==> src/rtl/seg7_decoder.sv <==
// Receive-side seven-segment decoder: debounces an active-low segment bus,
// maps each stable pattern back to a hex digit and hands it out via valid/ready.
module seg7_decoder #(
  parameter int STABLE_CYCLES = 4
) (
  input  logic       clk,
  input  logic       rst_n,
  input  logic       en,
  input  logic [6:0] seg_n,
  output logic       out_valid,
  input  logic       out_ready,
  output logic [3:0] out_digit,
  output logic       out_err,
  output logic       overrun,
  output logic [7:0] err_count
);

  // Handshake: an event is transferred on a rising edge where out_valid && out_ready;
  // out_valid never drops without an accept, and its payload is held while stalled.

  localparam logic [7:0] SAT   = 8'(STABLE_CYCLES);
  localparam logic [6:0] BLANK = 7'h7F;

  logic [6:0] seg_q;
  logic [6:0] last_pat;
  logic [7:0] cnt;
  logic       same;
  logic       fire;
  logic       blank;
  logic       match;
  logic [3:0] dec;
  logic [6:0] pat;

  always_comb begin
    same  = en && (seg_n == seg_q);
    // Fire only on the edge where the count reaches SAT, so a held pattern reports once.
    fire  = same && (cnt == SAT - 8'd1) && (seg_q != last_pat);
    blank = (seg_q == BLANK);
    pat   = ~seg_q;
    match = 1'b1;
    dec   = 4'h0;
    case (pat)
      7'h3F: dec = 4'h0;
      7'h06: dec = 4'h1;
      7'h5B: dec = 4'h2;
      7'h4F: dec = 4'h3;
      7'h66: dec = 4'h4;
      7'h6D: dec = 4'h5;
      7'h7D: dec = 4'h6;
      7'h07: dec = 4'h7;
      7'h7F: dec = 4'h8;
      7'h6F: dec = 4'h9;
      7'h77: dec = 4'hA;
      7'h7C: dec = 4'hB;
      7'h39: dec = 4'hC;
      7'h5E: dec = 4'hD;
      7'h79: dec = 4'hE;
      7'h71: dec = 4'hF;
      default: match = 1'b0;
    endcase
  end

  always_ff @(posedge clk) begin
    if (!rst_n) begin
      seg_q     <= BLANK;
      last_pat  <= BLANK;
      cnt       <= 8'd0;
      out_valid <= 1'b0;
      out_digit <= 4'h0;
      out_err   <= 1'b0;
      overrun   <= 1'b0;
      err_count <= 8'd0;
    end else begin
      seg_q <= seg_n;
      if (!same)
        cnt <= 8'd0;
      else if (cnt != SAT)
        cnt <= cnt + 8'd1;

      if (out_valid && out_ready)
        out_valid <= 1'b0;

      if (fire) begin
        last_pat <= seg_q;
        if (!blank) begin
          // Invalid patterns are counted even when the event itself is dropped.
          if (!match && err_count != 8'hFF)
            err_count <= err_count + 8'd1;
          if (!out_valid || out_ready) begin
            out_valid <= 1'b1;
            out_digit <= match ? dec : 4'h0;
            out_err   <= !match;
          end else begin
            overrun <= 1'b1;
          end
        end
      end
    end
  end

endmodule

==> config.mk <==
export PLATFORM = ihp-sg13g2
export DESIGN_NAME = seg7_decoder
export DESIGN_NICKNAME = d
export VERILOG_FILES = /design/src/rtl/seg7_decoder.sv
export SDC_FILE = /design/constraint.sdc
export NUM_CORES = 1
export LEC_CHECK = 0
export ABC_AREA = 1
export BUFFER_PORTS_ARGS = -buffer_cell sg13g2_buf_2
export CAP_MARGIN = 0
export CORE_MARGIN = 20
export CORE_UTILIZATION = 45
export DETAILED_ROUTE_END_ITERATION = 7
export GPL_TIMING_DRIVEN = 1
export HOLD_SLACK_MARGIN = 0.1
export PLACE_DENSITY = 0.73
export SETUP_SLACK_MARGIN = 0.5
export SYNTH_ARGS = -nofsm -noshare
export SYNTH_HDL_FRONTEND = slang
export SYNTH_SLANG_ARGS = --single-unit
==> constraint.sdc <==
create_clock -name clk -period 1.41 [get_ports clk]
set_input_delay 0.3525 -clock clk [delete_from_list [all_inputs] [get_ports clk]]
set_output_delay 0.3525 -clock clk [all_outputs]
set_load 0.02 [all_outputs]
==> results of run 1 <==
==> worst reg2reg max path: cells and delay by family (launching register included) <==
kind                   cells  stage delay, ns
AND/OR/NAND/NOR            5            0.33
AO/OA/AOI/OAI              2            0.13
flip-flops                 1            0.23
buffers and inverters      7            0.51
==> layout by cell type (no fill, tap or decap), drive strengths merged, types with 3 or more instances in the layout <==
cell type / Yosys / layout
tiehi: 1 / 37
nand2b: 3 / 3
a21oi: 26 / 26
nor2b: 3 / 3
dfrbpq: 37 / 37
buf: 6 / 99
nor2: 45 / 45
nand3: 17 / 17
o21ai: 18 / 18
inv: 50 / 53
nor3: 14 / 14
xnor2: 13 / 13
nand2: 63 / 63
==> logic make-up after synthesis <==
family | Yosys count
buffers and inverters | 56
other | 1
AND/OR/NAND/NOR | 150
flip-flops | 37
XOR/XNOR | 15
AO/OA/AOI/OAI | 44
==> stage by stage <==
step	TNS (ns)	worst slack, ns
floorplan	0	0.143
global placement	0	0.00633
detailed placement	-0.0224	-0.0116
CTS	0	0.136
global route	-0.0511	-0.0375
finish	0	0.0784
==> layer usage <==
layer,part of all wire,GRT usage
Metal2,0.59,0.175
Metal3,0.37,0.0879
Metal4,0.037,0
Metal5,0,0
==> sequential cells by signal (all words and copies together), names as in the netlist <==
name       cells
out_digit      4
overrun        1
out_valid      1
seg_q          7
cnt            8
out_err        1
last_pat       7
err_count      8
==> power by group through the flow <==
stage / logic [mW] / registers, mW / clock network, mW
after global placement: 0.0997 / 1.41 / 0
after detailed placement: 0.100 / 1.41 / 0
final: 0.135 / 1.40 / 0.501
after CTS: 0.114 / 1.40 / 0.516
after global routing: 0.153 / 1.40 / 0.562
after floorplan: 0.0830 / 1.41 / 0
==> cells in the mapped netlist, drive strengths merged <==
cell and number:
nor2b 3, nand2 63, nand3 17, xnor2 13, nor3 14, nor4 2, nand4 1, nor2 45
xor2 2, o21ai 18, or2 1, a21oi 26, buf 6, inv 50, nand2b 3, tiehi 1
and3 1, dfrbpq 37
==> final cells by class <==
class,instances,area (sq um),area share
multi-input combinational,209,2160,0.379
sequential,37,1850,0.323
timing repair buffer,90,982,0.172
inverter,50,307,0.0537
tie,37,269,0.0470
clock buffer,9,131,0.0229
clock inverter,3,16.3,0.00286
==> repair_timing <==
item / in CTS / in global routing
pin swaps: 12 / 30
hold buffers: 0 / 0
resized for setup: 44 / 69
hold endpoints to repair: 0 / 0
setup buffers: 31 / 18
endpoints found under the setup margin: 35 / 42
==> path summary, 6_finish.rpt <==
check	startpoint	to	cells after the start
worst max-delay path	seg_q[5]	out_digit[2]	14
worst min-delay path	seg_n[0]	seg_q[0]	2
worst max register to register	seg_q[5]	out_digit[2]	14
worst min register to register	cnt[0]	cnt[0]	1
==> impl_metrics.json, run 1 <==
{
  "post-route-min-period_ns": 1.33,
  "synth_top_area_frac": 0.448,
  "drt_first_pass_iters": 4,
  "instances_no_fill": 435,
  "n_fill_cell": 407,
  "wirelength_metal2_um": 4920,
  "synth_area_sq_mm": 0.00405,
  "crit_arrival_ns": 1.44,
  "fmax_mhz": 751,
  "power_mw": 2.04,
  "grt_pass1_wl_um": 12700,
  "tightest_slew_ns": 0.200,
  "wl_per_cell_um": 19.1,
  "synth_comb_area_leader": "simple AND/OR/NAND/NOR gates",
  "track_usage": 0.0629,
  "antenna_found_initial": 0,
  "rsz0062_at_grt": "true",
  "seq_area_frac_synth": 0.448,
  "internal_power_mw": 1.68,
  "wirelength_um": 8330,
  "synthXorXnorAreaFrac": 0.0538,
  "cp_cell_sequence": "buf_1, nor3_2, nand2_2, nand2_2, nor2_2, buf_1, buf_1, buf_1, buf_1, buf_1, buf_1, nand2_1, o21ai_1, a21oi_1",
  "crit_family": "buffers and inverters",
  "switching_share": 0.176,
  "first_iter_violations": 161,
  "cp_slowest_cell": "dfrbpq_2",
  "avgSynthCellArea_sq_um": 13.4,
  "maxSlewHeadroom": 0.920,
  "chipWidth_um": 135,
  "syn2layout_area_growth_pct": 41.1,
  "crit_type": "reg2reg",
  "clk_pin_slew_worst_paths_ns": 0.05,
  "synth_mux_area_frac": 0,
  "dieArea_sq_mm": 0.0182,
  "max_stage_delay_ns": 0.23,
  "yosysTopAreaCell": "dfrbpq_1",
  "synthCells": 303,
  "clkPwrFrac": 0.246,
  "htree_levels": 3,
  "cts.sinks": 37,
  "via_per_inst": 5.23,
  "initial_core_util": 0.472,
  "cts_buffer_depth": 2,
  "post-route-util": 0.666,
  "cp_data_required_time_ns": 1.52,
  "status": "finished clean",
  "grt_overflow": 0,
  "cts_tree": "done",
  "cp-end-kind": "register",
  "grt_pass1_vias": 2191,
  "nWellTaps": 0,
  "dr_wl_metal4_um": 310,
  "maxCapViolCount": 0,
  "layout-drive-gt1-share": 0.379,
  "yosys-top-cells-area": "dfrbpq_1 (45%), nand2_1 (10%), nor2_1 (7.3%), inv_1 (6.3%), a21oi_1 (5.8%)",
  "p_seq_frac": 0.688,
  "worst_path_most_repeated_cell": "buf_1",
  "power_leakage_nw": 222,
  "wl_metal3_um": 3100,
  "place_inst": 374,
  "core_area_sq_mm": 0.00858,
  "drcViolationCount": 0,
  "ys_ff_latch": 37,
  "yosysUniqueCellTypes": 23,
  "fin_crit_sh": 0.944,
  "root_buffer": "buf_4",
  "cts_buffers": 9,
  "vias": 2276,
  "synth_compound_area_frac": 0.0986,
  "num_rows": 24,
  "path_max_fanout": 6,
  "powerDensity_mw_per_mm2": 357,
  "pwr-share-comb": 0.066,
  "cp.buffers_inverters": 7,
  "vdd_drop_max_mv": 4.04,
  "ff2ff_setup_slack_ns": 0.08,
  "post_dp_cell_area_sq_mm": 0.00462,
  "clk_latency_ns": 0.23,
  "drv_slew": 0,
  "place.gp.congestion": 0.453,
  "yosys_warnings": 1,
  "die_h_um": 135,
  "grt_max_degree": 9,
  "hpwl_um": 5460,
  "fin_skew_ns": 0.00754,
  "synth-simple-area-share": 0.307,
  "whs_ns": 0.296,
  "cp-start-kind": "register",
  "numPortBuffers": 25,
  "hp-class": "in2reg",
  "antenna_cells": 0,
  "fin_area_sq_mm": 0.00571,
  "ant_nets": 0,
  "ios": 26,
  "final-hold-violation-count": 0,
  "final_nets": 445,
  "setup_viol": 0,
  "power_switching_mw": 0.358,
  "drv_fanout": 0
}
(Power assumes the default switching activity.)
==> run 2, diff against run 1 <==
Settings changed: CORE_UTILIZATION 45 to 35, PLACE_DENSITY 0.73 to 0.63.
Clock period 1.41 ns to 1.2 ns, I/O delays scaled along.
==> run 2 against run 1 <==
Against the previous run:
- the run now ends with setup timing unresolved
- clock skew decreased by 0.00064 ns
- sequential share of layout area fell by 1.9 points
- final cell count is 11% higher
- largest cell class unchanged
- critical path depth shrank 5
- register-to-register slack lost 0.19 ns
- combinational power increased by 33%
- clock-buffer cell count rose by 4
- first-iteration DRC count shrank 38%
- setup slack got worse by 0.19 ns
==> impl_metrics.json, run 2 (synthesized netlist as in run 1, its figures left out) <==
{
  "syn2layout_area_growth_pct": 50.4,
  "root_buffer": "buf_4",
  "first_iter_violations": 100,
  "mostFrequentLayoutCells": "buf_1 (95), inv_1 (45), nand2_1 (37), tiehi (37), nand2_2 (26)",
  "place_worst_setup_slack_ns": -0.201,
  "crit_arrival_ns": 1.41,
  "fin_skew_ns": 0.00690,
  "grt_max_degree": 9,
  "vdd_drop_max_mv": 9.75,
  "antenna_found_initial": 0,
  "startpoint": "seg_q[1]",
  "grt_overflow": 0,
  "cp.buffers_inverters": 2,
  "tightest_slew_ns": 0.203,
  "post-route-min-period_ns": 1.31,
  "track_usage": 0.0538,
  "dieArea_sq_mm": 0.0218,
  "finalSetupTns_ns": -1.49,
  "ant_nets": 0,
  "final-hold-violation-count": 0,
  "initial_core_util": 0.371,
  "post-route-util": 0.558,
  "rsz0062_at_grt": "true",
  "num_rows": 27,
  "wirelength_um": 8370,
  "dr_wl_metal4_um": 171,
  "cts_buffer_depth": 2,
  "vias": 2280,
  "instances_no_fill": 483,
  "drv_fanout": 0,
  "wirelength_metal2_um": 4760,
  "layout-drive-gt1-share": 0.321,
  "wl_per_cell_um": 17.3,
  "r2r_start": "seg_q[1]",
  "path_max_fanout": 5,
  "post_dp_cell_area_sq_mm": 0.00513,
  "via_per_inst": 4.72,
  "final_nets": 489,
  "cts_buffers": 9,
  "n_fill_cell": 652,
  "antenna_cells": 0,
  "cts.sinks": 37,
  "worst_path_most_repeated_cell": "nand3_1",
  "hpwl_um": 6290,
  "max_stage_delay_ns": 0.22,
  "clk_latency_ns": 0.23,
  "cp-start-kind": "register",
  "violations": "setup timing",
  "maxCapViolCount": 0,
  "holdCritStartpoint": "seg_n[0]",
  "place_inst": 431,
  "clk_pin_slew_worst_paths_ns": 0.05,
  "fmax_mhz": 765,
  "wl_metal3_um": 3440,
  "grt_pass1_wl_um": 13400,
  "htree_levels": 3,
  "setup_viol": 27,
  "crit_family": "simple AND/OR/NAND/NOR gates",
  "power_mw": 2.46,
  "place.gp.congestion": 0.478,
  "postCtsHoldBufs": 0,
  "cp_slowest_cell": "dfrbpq_2",
  "layout_setup_ws_ns": -0.107,
  "crit_type": "reg2reg",
  "nWellTaps": 0,
  "cp-end-kind": "register",
  "numPortBuffers": 25,
  "fin_area_sq_mm": 0.00609,
  "drv_slew": 0,
  "cts_tree": "done",
  "ios": 26,
  "maxSlewHeadroom": 0.919,
  "whs_ns": 0.241,
  "drt_first_pass_iters": 4,
  "grt_pass1_vias": 2292,
  "cp_cell_sequence": "buf_2, xnor2_1, nand3_1, nor2_2, nand3_1, buf_4, nor3_2, nand3_1, a21oi_1",
  "fin_crit_sh": 1.09,
  "die_h_um": 148,
  "cp_data_required_time_ns": 1.30,
  "drcViolationCount": 0,
  "core_area_sq_mm": 0.0109,
  "largestRegisters": "cnt x8, err_count x8",
  "status": "finished with violations",
  "chipWidth_um": 148,
  "powerDensity_mw_per_mm2": 404,
  "final_common_cell": "buf_1",
  "hp-class": "in2reg",
  "power_leakage_nw": 333
}
[run 2: changes by cell type in the layout (fill, tap and decap cells not counted), moves of 3 or more]
cell | before | now
buf_1 | 51 | 95
inv_1 | 38 | 45
nand2_1 | 31 | 37
nand2_2 | 32 | 26
buf_8 | 17 | 22
inv_2 | 13 | 8
dfrbpq_1 | 18 | 15
dfrbpq_2 | 19 | 22
nor2_1 | 18 | 21
nor2_2 | 27 | 24
[run 2: final timing paths]
check	to	slack, ns	cells after the start
max reg2reg	err_count[5]	-0.11	9
min	seg_q[0]	0.24	2
min reg2reg	out_digit[3]	0.31	2
max	err_count[5]	-0.11	9
[run 2: metal layers]
layer	share of wire	global-route usage	up-vias
Metal1	-	-	1301
Metal3	0.41	0.0821	37
Metal4	0.020	0	0
Metal2	0.57	0.140	942
Metal5	0	0	-
[run 2: what timing repair did]
| action | CTS | global route |
|---|---|---|
| gates cloned | 0 | 0 |
| pin swaps | 18 | 16 |
| gates resized for setup | 61 | 31 |
| setup buffers | 23 | 13 |
| setup endpoints to repair | 45 | 45 |
[run 2: layout make-up]
type / count / area, sq um / share of cell area
clock buffers: 13 / 160 / 0.0262
flip-flops and latches: 37 / 1850 / 0.304
multi-input cells: 209 / 2120 / 0.348
inverters: 50 / 287 / 0.0471
repair buffers: 134 / 1390 / 0.228
tie cells: 37 / 269 / 0.0441
clock inverters: 3 / 16.3 / 0.00268
[run 2: report_power, final]
group          switching, mW  internal [mW]  total (mW)
Sequential            0.0142           1.63        1.65
Combinational          0.104         0.0756       0.180
Clock                  0.315          0.320       0.635
